===== src/rtl/ahb_cmd_arbiter.sv =====
// Two-requester round-robin command arbiter in front of an AHB master controller.
// Latency: req sampled in IDLE -> gnt next cycle -> start the cycle after (mst_busy=0).
// Backpressure: mst_busy holds the command in ISSUE; a WAIT watchdog aborts after TIMEOUT cycles.
//
// Ports:
//   HCLK, HRESETn                    bus clock, async active-low reset
//   req/wr/burst/len/addr 0 and 1    requester command inputs (req held until gnt)
//   gnt0/gnt1, done0/done1           one-cycle accept / completion pulses per requester
//   start, write, burst, burst_len,  command to the master controller; fields hold
//   haddr                            from grant until the next grant
//   mst_busy, mst_done               master controller status
//   owner                            current or last granted requester
//   timeout_err                      one-cycle pulse on watchdog abort
module ahb_cmd_arbiter #(
  parameter int TIMEOUT = 255
) (
  input  logic        HCLK,
  input  logic        HRESETn,
  input  logic        req0,
  input  logic        wr0,
  input  logic [2:0]  burst0,
  input  logic [3:0]  len0,
  input  logic [31:0] addr0,
  input  logic        req1,
  input  logic        wr1,
  input  logic [2:0]  burst1,
  input  logic [3:0]  len1,
  input  logic [31:0] addr1,
  output logic        gnt0,
  output logic        gnt1,
  output logic        done0,
  output logic        done1,
  output logic        start,
  output logic        write,
  output logic [2:0]  burst,
  output logic [3:0]  burst_len,
  output logic [31:0] haddr,
  input  logic        mst_busy,
  input  logic        mst_done,
  output logic        owner,
  output logic        timeout_err
);

  typedef enum logic [1:0] {IDLE, ISSUE, WAIT} state_t;

  // The watchdog fires on the edge where the counter would reach TIMEOUT,
  // so the abort pulse appears TIMEOUT cycles after WAIT entry.
  localparam logic [7:0] TO_LAST = 8'(TIMEOUT - 1);

  state_t      state_q, state_d;
  logic [7:0]  cnt_q, cnt_d;
  logic        last_q, last_d;
  logic        owner_d, write_d, start_d, tout_d;
  logic        gnt0_d, gnt1_d, done0_d, done1_d;
  logic [2:0]  burst_d;
  logic [3:0]  blen_d;
  logic [31:0] addr_d;
  logic        win;

  always_comb begin
    state_d = state_q;
    cnt_d   = cnt_q;
    last_d  = last_q;
    owner_d = owner;
    write_d = write;
    burst_d = burst;
    blen_d  = burst_len;
    addr_d  = haddr;
    gnt0_d  = 1'b0;
    gnt1_d  = 1'b0;
    start_d = 1'b0;
    done0_d = 1'b0;
    done1_d = 1'b0;
    tout_d  = 1'b0;
    win     = 1'b0;

    case (state_q)
      IDLE: begin
        // Skipping the cycle in which done is still high guarantees at least
        // one quiet cycle between a completion and the next grant.
        if ((req0 || req1) && !(done0 || done1)) begin
          // On a tie the requester that did not win last time goes first.
          win     = (req0 && req1) ? ~last_q : req1;
          last_d  = win;
          owner_d = win;
          gnt0_d  = ~win;
          gnt1_d  = win;
          write_d = win ? wr1 : wr0;
          burst_d = win ? burst1 : burst0;
          addr_d  = win ? addr1 : addr0;
          // SINGLE bursts always carry one beat, whatever len says.
          if ((win ? burst1 : burst0) == 3'b000) blen_d = 4'd1;
          else                                   blen_d = win ? len1 : len0;
          state_d = ISSUE;
        end
      end

      ISSUE: begin
        if (!mst_busy) begin
          start_d = 1'b1;
          cnt_d   = 8'd0;
          state_d = WAIT;
        end
      end

      WAIT: begin
        // mst_done wins over a simultaneous watchdog expiry.
        if (mst_done) begin
          done0_d = ~owner;
          done1_d = owner;
          state_d = IDLE;
        end else if (cnt_q == TO_LAST) begin
          done0_d = ~owner;
          done1_d = owner;
          tout_d  = 1'b1;
          state_d = IDLE;
        end else begin
          cnt_d = cnt_q + 8'd1;
        end
      end

      default: state_d = IDLE;
    endcase
  end

  always_ff @(posedge HCLK or negedge HRESETn) begin
    if (!HRESETn) begin
      state_q     <= IDLE;
      cnt_q       <= 8'd0;
      last_q      <= 1'b1;
      owner       <= 1'b0;
      write       <= 1'b0;
      burst       <= 3'b000;
      burst_len   <= 4'd0;
      haddr       <= 32'd0;
      gnt0        <= 1'b0;
      gnt1        <= 1'b0;
      start       <= 1'b0;
      done0       <= 1'b0;
      done1       <= 1'b0;
      timeout_err <= 1'b0;
    end else begin
      state_q     <= state_d;
      cnt_q       <= cnt_d;
      last_q      <= last_d;
      owner       <= owner_d;
      write       <= write_d;
      burst       <= burst_d;
      burst_len   <= blen_d;
      haddr       <= addr_d;
      gnt0        <= gnt0_d;
      gnt1        <= gnt1_d;
      start       <= start_d;
      done0       <= done0_d;
      done1       <= done1_d;
      timeout_err <= tout_d;
    end
  end

endmodule


===== config.mk =====
export PLATFORM = asap7
export DESIGN_NAME = ahb_cmd_arbiter
export DESIGN_NICKNAME = d
export VERILOG_FILES = /design/src/rtl/ahb_cmd_arbiter.sv
export SDC_FILE = /design/constraint.sdc
export NUM_CORES = 1
export LEC_CHECK = 0
export BUFFER_PORTS_ARGS = -buffer_cell BUFx2_ASAP7_75t_R
export CORE_MARGIN = 2
export CORE_UTILIZATION = 52
export CORNER = TC
export CTS_BUF_LIST = BUFx4_ASAP7_75t_R
export DETAILED_ROUTE_END_ITERATION = 8
export PLACE_DENSITY = 0.84
export SLEW_MARGIN = 30
export SYNTH_ARGS = -nofsm -noshare
export SYNTH_HDL_FRONTEND = slang
export SYNTH_SLANG_ARGS = --single-unit
export TNS_END_PERCENT = 100

===== constraint.sdc =====
# times in ps, capacitances in fF
create_clock -name HCLK -period 310 [get_ports HCLK]
set_input_delay 46.5 -clock HCLK [delete_from_list [all_inputs] [get_ports HCLK]]
set_output_delay 46.5 -clock HCLK [all_outputs]
set_load 1 [all_outputs]

== Word level (Yosys, flattened, before mapping) ==
Cells that the tools add are included.
Cells by class
  equal/unequal tests: 8
  mux-type cells: 30
  reductions and logical operators: 11
  add/subtract/negate cells: 1
  bitwise operators: 3
Operator list (number)
  $mux 32: 1
  $mux 8: 3
  $mux 1: 17
  $pmux 8 s2: 1
  $add 8x1->8 const B: 1
  $eq 8x8->1 const B: 1
  $mux 2: 4
  $mux 4: 2
  $ne 2x2->1 const B: 4
  $pmux 2 s3: 1
  $reduce_and 4->1: 1
  $logic_not 3->1: 1
  $mux 3: 1
  $ne 3x3->1 const B: 1
  $not 1->1: 3
  $reduce_and 3->1: 1
  $eq 2x1->1 const B: 1
  $eq 2x2->1 const B: 1
  $logic_and 1x1->1: 2
  $logic_not 2->1: 1
  $logic_or 1x1->1: 2
  $reduce_and 2->1: 1
  $reduce_bool 2->1: 1
  $logic_not 1->1: 1
Word-level totals
  output and inout bits: 47
  register bits: 58

== Depth between registers and ports, before layout ==
Gate-level depths: netlist of run 1.
  word-level depth: 5
  depth in mapped cells: 6

== Worst setup path before layout of run 1 ==
OpenSTA, ideal clock, no wires.
  path type: register to register
  from: register cnt_q[3]
  to: register cnt_q[1]
  required time: 291.3 ps
  arrival time: 270.7 ps
  stages on the path, launching flop included: 6
  setup time: 18.7 ps
  buffers on the path: 0
  path slack: 20.6 ps
  period minus slack after synthesis: 289.4 ps
  path through: DFFASRHQNx1 -> OR4x1 -> OR5x1 -> AOI21x1 -> OR2x2 -> AO21x2
Between the ends
  word-level cells in the longest chain between the ends: 3
RTL lines
  start, declared: line 51  | logic [7:0] cnt_q, cnt_d;
  start signal, assigned: line 144  | cnt_q <= cnt_d;
  $eq 8x8->1: line 112  | end else if (cnt_q == TO_LAST) begin
  $ne 2x2->1 (no source line)
  $reduce_and 4->1 (no source line)
Every way passes these cells.
A chain may end at the register's enable or synchronous reset.

== Worst setup path in the final report of run 1 ==
  from: register cnt_q[6]
  to: register cnt_q[1]
Same word-level chain as after synthesis.

==> reports/results.txt, run 1 <==
Status: completed
Pin count of the biggest net entering global routing: 42
Worst Max-Slew Pin Slew: 149 ps
Setup TNS: 0 ps
Number of synthesized register bits: 58
Fmax: 3.35 GHz
Synthesized area per cell: 0.133 sq um
# rows: 33
# DRC: 0
Routed len/inst: 1.88 um
CTS Hold Buffers Added: 0
Worst setup SP type: register
Post-route ant nets: 0
PortBufs: 132
Clk sinks: 58
Grt ovf: 0
Max stage delay on crit path: 72 ps
Final period utilization: 0.964
Post-route cell area: 60.4 sq um
Crit path buffers/inverters: 0
Pwr dens: 17600 nW/um^2
Synth warn: 1
Flop pwr share: 0.364
Pre-antenna DRT Iters: 4
Nets: 621
Number of diodes: 0
Synth unique cells: 22
Global-route wire length before repair: 1790 um
Number of fill cells: 445
Worst skew pair latency: 60 ps
Post-CTS setup buffers: 0
Slowest CP cell: DFFASRHQNx1
Initial drt markers: 145
Post-synth top flop: DFFASRHQNx1
Slew Limit Fails: 0
Clock period minus worst slack: 299 ps
CP cell instances: OR4x1 -> OR5x1 -> AOI21x1 -> OR2x2 -> AO21x2
Hold Path Class: input pin to asynchronous set/reset pin
Reg-to-reg startpoint: cnt_q[6]$_DFFE_PN0P_
Clock power share: 0.124
H-Tree Depth: 3
CTS tree: done
Area added between synthesis and finish: 33.7%
Initial Util: 0.550
Critical Path RT: 353 ps
Slew headroom: 0.533
Die Span Y: 13.3 um
Worst clock skew: 3.72 ps
Internal power: 0.691 mW
Pleak: 42.8 nW
Cts repair resizes: 0
RSZ-0062 raised after global routing: false
Switching power total: 0.373 mW
Reg area: 22.0 sq um
Async set or reset register ratio after synthesis: 1.00
DP HPWL: 932 um
Vias in the first global route: 3564
Mapped Area: 45.2 sq um
Area of the multi-input gates: 19.4 sq um
Finished Layout Cells: 604
Core area: 82.3 sq um
Crit path from: cnt_q[6]$_DFFE_PN0P_
Fraction of power consumed by combinational cells: 0.512
Crit path max fanout: 6
Placed cell count: 590
Die area: 178 sq um
Register area share after synthesis: 0.486
Setup CP Type: register to register
GRT Util Overall: 0.0778
CP arrival: 342 ps
CTS Root Buffer Type: BUFx4
Routed WL: 1140 um
Total CTS buffers: 9
Share of layout cells above drive strength 1: 0.524
Post-synthesis cell count: 340
Area post-placement: 59.2 sq um
Power, Total: 1.06 mW
Final setup fails: 0
MaxCap Viol Count: 0
Clock slew at reported path FFs: 19 ps
Vias per cell: 6.16
Io pins: 133
Critical path's top delay family: simple AND/OR/NAND/NOR gates
Placer Congestion: 0.565
Die W: 13.3 um
Vias: 3722
Worst vdd ir: 5.44 mV
CP endpoint kind: register
Hold Vio Cnt, Final: 0
Switching Share: 0.350
CTS max path bufs: 2
==> power groups by stage <==
stage | Clock, mW | Sequential (mW) | Combinational [mW]
floorplan | 0 | 0.391 | 0.384
global placement | 0 | 0.391 | 0.541
detailed placement | 0 | 0.394 | 0.546
CTS | 0.133 | 0.388 | 0.549
global route | 0.141 | 0.392 | 0.575
finish | 0.132 | 0.388 | 0.544
==> state kept, by name, indices dropped and copies added (netlist names) <==
signal	flops
haddr	32
cnt_q	8
burst_len	4
burst	3
state_q	2
done0	1
done1	1
gnt0	1
gnt1	1
last_q	1
owner	1
start	1
timeout_err	1
write	1
==> routing by layer <==
metal,track usage,part of all wire,wire [um]
M5,0.0515,0.10,119
M4,0.0332,0.12,138
M3,0.143,0.45,510
M2,0.157,0.32,368
M6,0,0,0
M7,0,0,0
==> synth_stat cells (5+ instances only) <==
master | count | area, sq um
AOI21x1 | 5 | 0.583
OR4x1 | 5 | 0.510
INVx1 | 57 | 2.49
AND2x2 | 77 | 6.74
DFFASRHQNx1 | 58 | 22.0
OR2x2 | 5 | 0.437
BUFx2 | 16 | 1.17
OR3x1 | 41 | 3.59
AND3x1 | 8 | 0.700
AO21x1 | 6 | 0.525
OA21x2 | 37 | 3.78
OAI21x1 | 5 | 0.583
==> path summary, 6_finish.rpt <==
check / end / slack (ps) / cells past startpoint
max: cnt_q[1]$_DFFE_PN0P_ / 11 / 5
min: haddr[9]$_DFFE_PN0P_ / 9 / 1
max reg2reg: cnt_q[1]$_DFFE_PN0P_ / 11 / 5
min reg2reg: burst_len[0]$_DFFE_PN0P_ / 57 / 1
max in group asynchronous: owner$_DFFE_PN0P_ / 209 / 2
min in group HCLK: burst_len[0]$_DFFE_PN0P_ / 11 / 3
==> cells by family (layout without fill, tap and decap cells) <==
group | after synthesis | after routing | share of synthesized area
compound gates | 62 | 62 | 0.146
buf+inv | 75 | 216 | 0.0835
flops | 58 | 58 | 0.486
other cells | 1 | 58 | 0.000967
simple gates | 144 | 144 | 0.283
==> placed cells by master, fill, tap and decap left out, drive strengths merged, types with 7 or more instances in the layout <==
cell type	Yosys	routed
AND2	77	77
AND3	8	8
AO21	7	7
BUF	16	152
DFFASRHQN	58	58
INV	59	64
OA21	37	37
OR3	41	41
TIEHI	1	58
==> final cells by class <==
cell class | count | share of cell area
tie cells | 58 | 0.0420
well taps | 66 | 0.0318
clock inverters | 5 | 0.00507
repair buffers | 143 | 0.178
flip-flops and latches | 58 | 0.364
clock buffers | 9 | 0.0152
multi-input cells | 206 | 0.321
inverters | 59 | 0.0432
==> metrics by stage <==
step                hold WS, ps  setup slack (ps)   util
finish                     9.08              11.3  0.735
floorplan                  19.8              20.6      -
global placement           56.9              21.7  0.720
CTS                        9.52              13.2  0.735
detailed placement         58.2              16.6  0.720
global route               7.14              1.64  0.735
Power figures use the tool's default switching activity.
==> inputs of run 2 (changes only) <==
- CORE_UTILIZATION: 52 -> 35
- HOLD_SLACK_MARGIN: unset -> 2.0
- PLACE_DENSITY: 0.84 -> unset
- TNS_END_PERCENT: 100 -> unset
==> run 2 against run 1 <==
Sequential cell count did not move. Via count down 2.1%. First-iteration DRC count decreased by 71%. Clock skew grew 0.67 ps. Worst hold slack better by 0.56 ps. Sequential share of layout area down 0.48 points. Global-route usage is 1.6 points lower. Final area up 1.4%. Power grew 1.3%.
==> reports/results.txt, run 2 (synthesis results as in run 1) <==
Worst skew pair latency: 61 ps (about the same)
Clk sinks: 58 (unchanged)
Number of fill cells: 689 (+55%)
Slew headroom: 0.572 (+0.0391)
CTS tree: done
Vias: 3643 (-2.1%)
Post-CTS setup buffers: 0 (unchanged)
Crit path from: cnt_q[5]$_DFFE_PN0P_
Reg-to-reg startpoint: cnt_q[5]$_DFFE_PN0P_
R2r worst-path depth: 5 (unchanged)
Pwr dens: 17600 nW/um^2 (about the same)
Worst setup SP type: register
Area added between synthesis and finish: 35.5%
Worst vdd ir: 7.79 mV (+43%)
Setup CP Type: register to register
Setup WS pre-CTS: 29.2 ps (+12.6 ps)
Initial Util: 0.362 (-0.188)
Number of diodes: 0 (unchanged)
MaxCap Viol Count: 0 (unchanged)
Pleak: 43.1 nW (+0.66%)
CP arrival: 332 ps (-10 ps)
Pre-antenna DRT Iters: 4 (unchanged)
Worst Setup EP: cnt_q[1]$_DFFE_PN0P_
Total CTS buffers: 9 (unchanged)
Initial drt markers: 42 (-71%)
Hold Vio Cnt, Final: 0 (unchanged)
Routed WL: 1210 um (+6.2%)
Most frequent cells in the layout: 133 x BUFx2, 77 x AND2x2, 58 x DFFASRHQNx1, 58 x TIEHIx1, 57 x INVx1
# rows: 41 (+24%)
# DRC: 0 (unchanged)
Grt ovf: 0 (unchanged)
Nets: 623 (+0.32%)
Vias per cell: 5.84 (-5.3%)
Core area: 125 sq um (+52%)
Pin count of the biggest net entering global routing: 32 (-24%)
Status: completed
DP HPWL: 957 um (+2.7%)
CP endpoint kind: register
Global-route wire length before repair: 1830 um (+2.0%)
Max reg flops: 32 (unchanged)
Top reg by flops: haddr
CTS max path bufs: 2 (unchanged)
Reg-to-Reg End: cnt_q[1]$_DFFE_PN0P_
GRT Util Overall: 0.0619 (-0.0159)
Crit path max fanout: 6 (unchanged)
Die area: 236 sq um (+33%)
Setup TNS: 0 ps (unchanged)
Setup ws final: 21.5 ps (+10.2 ps)
Die Span Y: 15.4 um (+15%)
Hold Path Class: input pin to register
Routed len/inst: 1.93 um (+2.8%)
Regs by FF count: haddr (32), cnt_q (8), burst_len (4)
CTS Root Buffer Type: BUFx4
Reg-to-reg slack, setup: 21 ps (+10 ps)
H-Tree Depth: 3 (unchanged)
Share of layout cells above drive strength 1: 0.528 (+0.00351)
Clock period minus worst slack: 289 ps (-10.2 ps)
Placer Congestion: 0.512 (-9.4%)
Post-route ant nets: 0 (unchanged)
Critical Path RT: 353 ps (about the same)
Most common cell after layout, fill and taps aside: BUFx2
Io pins: 133 (unchanged)
RSZ-0062 raised after global routing: false
Worst Max-Slew Pin Slew: 137 ps (-12.5 ps)
Die W: 15.4 um (+15%)
Worst clock skew: 4.39 ps (+0.673 ps)
Clock slew at reported path FFs: 21 ps (+2 ps)
Final Hold Slack: 9.64 ps (+0.555 ps)
Vias in the first global route: 3451 (-3.2%)
Final period utilization: 0.931 (-0.0328)
PortBufs: 132 (unchanged)
Final setup fails: 0 (unchanged)
Cts repair resizes: 0 (unchanged)
Slew Limit Fails: 0 (unchanged)
Fmax: 3.47 GHz (+3.5%)
## run 2: metal layers
layer	wire length, um	share of wire	global-route usage
M6	0	0	0
M2	460	0.38	0.136
M4	145	0.12	0.0310
M7	0	0	0
M5	78	0.065	0.0261
M3	524	0.43	0.113
## run 2: worst max-delay path, stage by stage, from the launching register on
cell and delay (ps):
DFFASRHQNx1 74, OR4x1 52, OR5x1 57, AOI21x1 35, OR2x2 32, AO21x2 20
## run 2: metrics by stage
step / total power [mW] / instance area (sq um) / cells / util
global placement: 0.942 / 59.8 / 607 / 0.478
CTS: 1.09 / 61.2 / 623 / 0.490
finish: 1.08 / 61.3 / 624 / 0.490
global route: 1.13 / 61.3 / 624 / 0.490
detailed placement: 0.946 / 59.8 / 607 / 0.478
floorplan: 0.775 / 47.7 / 397 / -
## run 2: worst min-delay path by stage
stage / start / end / depth (start not counted)
after floorplan: HRESETn / last_q$_DFFE_PN1P_ / 0
after global placement: burst_len[0]$_DFFE_PN0P_ / burst_len[0]$_DFFE_PN0P_ / 1
after detailed placement: burst_len[0]$_DFFE_PN0P_ / burst_len[0]$_DFFE_PN0P_ / 1
after CTS: HRESETn / haddr[31]$_DFFE_PN0P_ / 1
after global routing: len0[0] / burst_len[0]$_DFFE_PN0P_ / 3
final: len0[0] / burst_len[0]$_DFFE_PN0P_ / 3
## run 2: cell type report
type	instances	area [sq um]	area share
Inverter	59	2.61	0.0426
Multi-Input combinational cell	206	19.4	0.317
Sequential cell	58	22.0	0.359
Clock inverter	5	0.292	0.00476
Clock buffer	11	1.12	0.0183
Tap cell	82	2.39	0.0390
Tie cell	58	2.54	0.0414
Timing Repair Buffer	145	10.9	0.178
## run 2: timing repair
item,CTS,global route
hold buffers,0,1
hold endpoints to repair,0,2
endpoints found under the setup margin,0,0
## run 2: power breakdown
group          total [mW]  internal (mW)  switching (mW)
registers           0.387          0.349          0.0385
logic               0.546          0.287           0.258
clock network       0.145         0.0671          0.0781
total                1.08          0.703           0.375
==> inputs of run 3 (changes only) <==
- CELL_PAD_IN_SITES_DETAIL_PLACEMENT: unset -> 0
- CELL_PAD_IN_SITES_GLOBAL_PLACEMENT: unset -> 1
- PLACE_DENSITY_LB_ADDON: unset -> 0.1
==> run 3 against run 2 <==
Fmax is 0.39% higher. Routed wire length hardly changed. Clock power is essentially flat. Critical path depth did not move. Clock skew fell by 0.26 ps. Final area decreased by 0.21%. Sequential power is essentially flat. Via count is 1.0% lower. Global-route usage rose by 0.087 points. Clock-buffer cell count stayed put. Power shrank 0.17%. Critical endpoint unchanged. Highest routed layer unchanged.
==> reports/results.txt, run 3 (synthesis results as in run 1) <==
Status: completed
Clock period minus worst slack: 287 ps (-1.11 ps)
Regs by FF count: haddr (32), cnt_q (8), burst_len (4)
H-Tree Depth: 3 (unchanged)
Die area: 236 sq um (unchanged)
Core area: 125 sq um (unchanged)
CP arrival: 332 ps (about the same)
Max stage delay on crit path: 74 ps (about the same)
Vias per cell: 5.79 (-0.86%)
# rows: 41 (unchanged)
Nets: 622 (-0.16%)
Post-route cell area: 61.1 sq um (-0.21%)
Clock power share: 0.136 (about the same)
Clock slew at reported path FFs: 20 ps (about the same)
Total CTS buffers: 9 (unchanged)
Worst setup SP type: register
Routed WL: 1210 um (about the same)
Routed len/inst: 1.94 um (+0.24%)
Io pins: 133 (unchanged)
Final Hold Slack: 5.34 ps (-4.30 ps)
Global-route wire length before repair: 1830 um (about the same)
Fraction of power consumed by combinational cells: 0.504 (-0.002)
PortBufs: 132 (unchanged)
Critical path's top delay family: simple AND/OR/NAND/NOR gates
GRT Util Overall: 0.0628 (+0.000865)
R2r worst-path depth: 5 (unchanged)
Slew headroom: 0.742 (+0.170)
Setup CP Type: register to register
Worst clock skew: 4.13 ps (-0.257 ps)
Fmax: 3.48 GHz (+0.39%)
CTS tree: done
Slew Limit Fails: 0 (unchanged)
CTS Root Buffer Type: BUFx4
Initial drt markers: 94 (+120%)
Die Span Y: 15.4 um (unchanged)
Reg-to-Reg End: cnt_q[1]$_DFFE_PN0P_
Vias in the first global route: 3459 (+0.23%)
Top reg by flops: haddr
Area added between synthesis and finish: 35.2%
Finished Layout Cells: 623 (-0.16%)
Switching Share: 0.347 (about the same)
Hold Vio Cnt, Final: 0 (unchanged)
Pre-antenna DRT Iters: 3 (-1)
Die W: 15.4 um (unchanged)
Worst Max-Slew Pin Slew: 82.5 ps (-54.3 ps)
CP endpoint kind: register
Reg-to-reg slack, setup: 23 ps (about the same)
Critical Path RT: 354 ps (about the same)
Number of diodes: 0 (unchanged)
Worst Setup EP: cnt_q[1]$_DFFE_PN0P_
Share of layout cells above drive strength 1: 0.527 (-0.000873)
DP HPWL: 970 um (+1.4%)
Grt ovf: 0 (unchanged)
Most common cell after layout, fill and taps aside: BUFx2
Clk sinks: 58 (unchanged)
Final setup fails: 0 (unchanged)
Setup TNS: 0 ps (unchanged)
# DRC: 0 (unchanged)
Initial Util: 0.362 (unchanged)
MaxCap Viol Count: 0 (unchanged)
Vias: 3606 (-1.0%)
Max reg flops: 32 (unchanged)
Switching power total: 0.374 mW (-0.19%)
CP cell instances: OR4x1 -> OR5x1 -> AOI21x1 -> OR2x2 -> AO21x2
Post-route ant nets: 0 (unchanged)
Placer Congestion: 0.543 (+6.1%)
RSZ-0062 raised after global routing: false
Worst skew pair latency: 61 ps (about the same)
Worst vdd ir: 8.33 mV (+6.9%)
Slowest CP cell: DFFASRHQNx1
Pwr dens: 17600 nW/um^2 (about the same)
Crit path max fanout: 6 (unchanged)
Internal power: 0.702 mW (-0.15%)
Placed cell count: 606 (-0.16%)
Final period utilization: 0.927 (-0.00358)
Pin count of the biggest net entering global routing: 42 (+31%)
Cts repair resizes: 0 (unchanged)
Most frequent cells in the layout: 133 x BUFx2, 77 x AND2x2, 58 x DFFASRHQNx1, 58 x TIEHIx1, 57 x INVx1
Flop pwr share: 0.360 (about the same)
Pleak: 42.9 nW (-0.42%)
Hold Path Class: input pin to asynchronous set/reset pin
Crit path depth: 5 (unchanged)
Reg-to-reg startpoint: cnt_q[5]$_DFFE_PN0P_
Area post-placement: 59.6 sq um (-0.24%)
CTS max path bufs: 2 (unchanged)
Crit path from: cnt_q[5]$_DFFE_PN0P_
Crit path buffers/inverters: 0 (unchanged)
## run 3: how the worst min path moves through the flow
stage | depth (start not counted) | end | start
4_1_cts | 2 | haddr[22]$_DFFE_PN0P_ | HRESETn
3_5_place_dp | 1 | burst_len[0]$_DFFE_PN0P_ | burst_len[0]$_DFFE_PN0P_
5_1_grt | 2 | haddr[22]$_DFFE_PN0P_ | HRESETn
2_1_floorplan | 0 | last_q$_DFFE_PN1P_ | HRESETn
3_3_place_gp | 1 | burst_len[0]$_DFFE_PN0P_ | burst_len[0]$_DFFE_PN0P_
6_report | 2 | haddr[22]$_DFFE_PN0P_ | HRESETn
## run 3: layout make-up
cell class	count	area (sq um)
clock inverter	5	0.306
inverter	59	2.61
timing repair buffer	144	10.8
multi-input combinational	206	19.4
tap	82	2.39
fill	735	63.8
sequential	58	22.0
clock buffer	11	1.12
tie	58	2.54
## run 3: what timing repair did
action,in CTS,in global routing
endpoints found under the hold margin,15,0
hold buffers,1,0
setup buffers,0,0
## run 3: worst register-to-register path, delay by kind of cell (launching register included)
kind | cells | stage delay, ps
flops | 1 | 74
simple gates | 3 | 141
compound gates | 2 | 55
## run 3: power groups by stage
stage                     registers [mW]  logic [mW]  clock network (mW)
after floorplan                    0.391       0.384                   0
after global placement             0.393       0.549                   0
after detailed placement           0.394       0.551                   0
after CTS                          0.388       0.554               0.151
after global routing               0.392       0.579               0.159
final                              0.387       0.542               0.147
## run 3: metal layers
metal	wire (um)	part of all wire	up-vias	global-route usage
M1	-	-	1417	-
M2	447	0.37	1871	0.126
M7	0	0	-	0
M5	120	0.099	0	0.0413
M3	512	0.42	212	0.113
M6	0	0	0	0
M4	127	0.11	106	0.0322
## run 3: metrics by stage
stage | setup slack [ps] | util | total power, mW
final | 22.6 | 0.489 | 1.08
after CTS | 24.2 | 0.489 | 1.09
after global placement | 31.3 | 0.477 | 0.941
after floorplan | 20.6 | - | 0.775
after detailed placement | 29.3 | 0.477 | 0.944
after global routing | 13.5 | 0.489 | 1.13
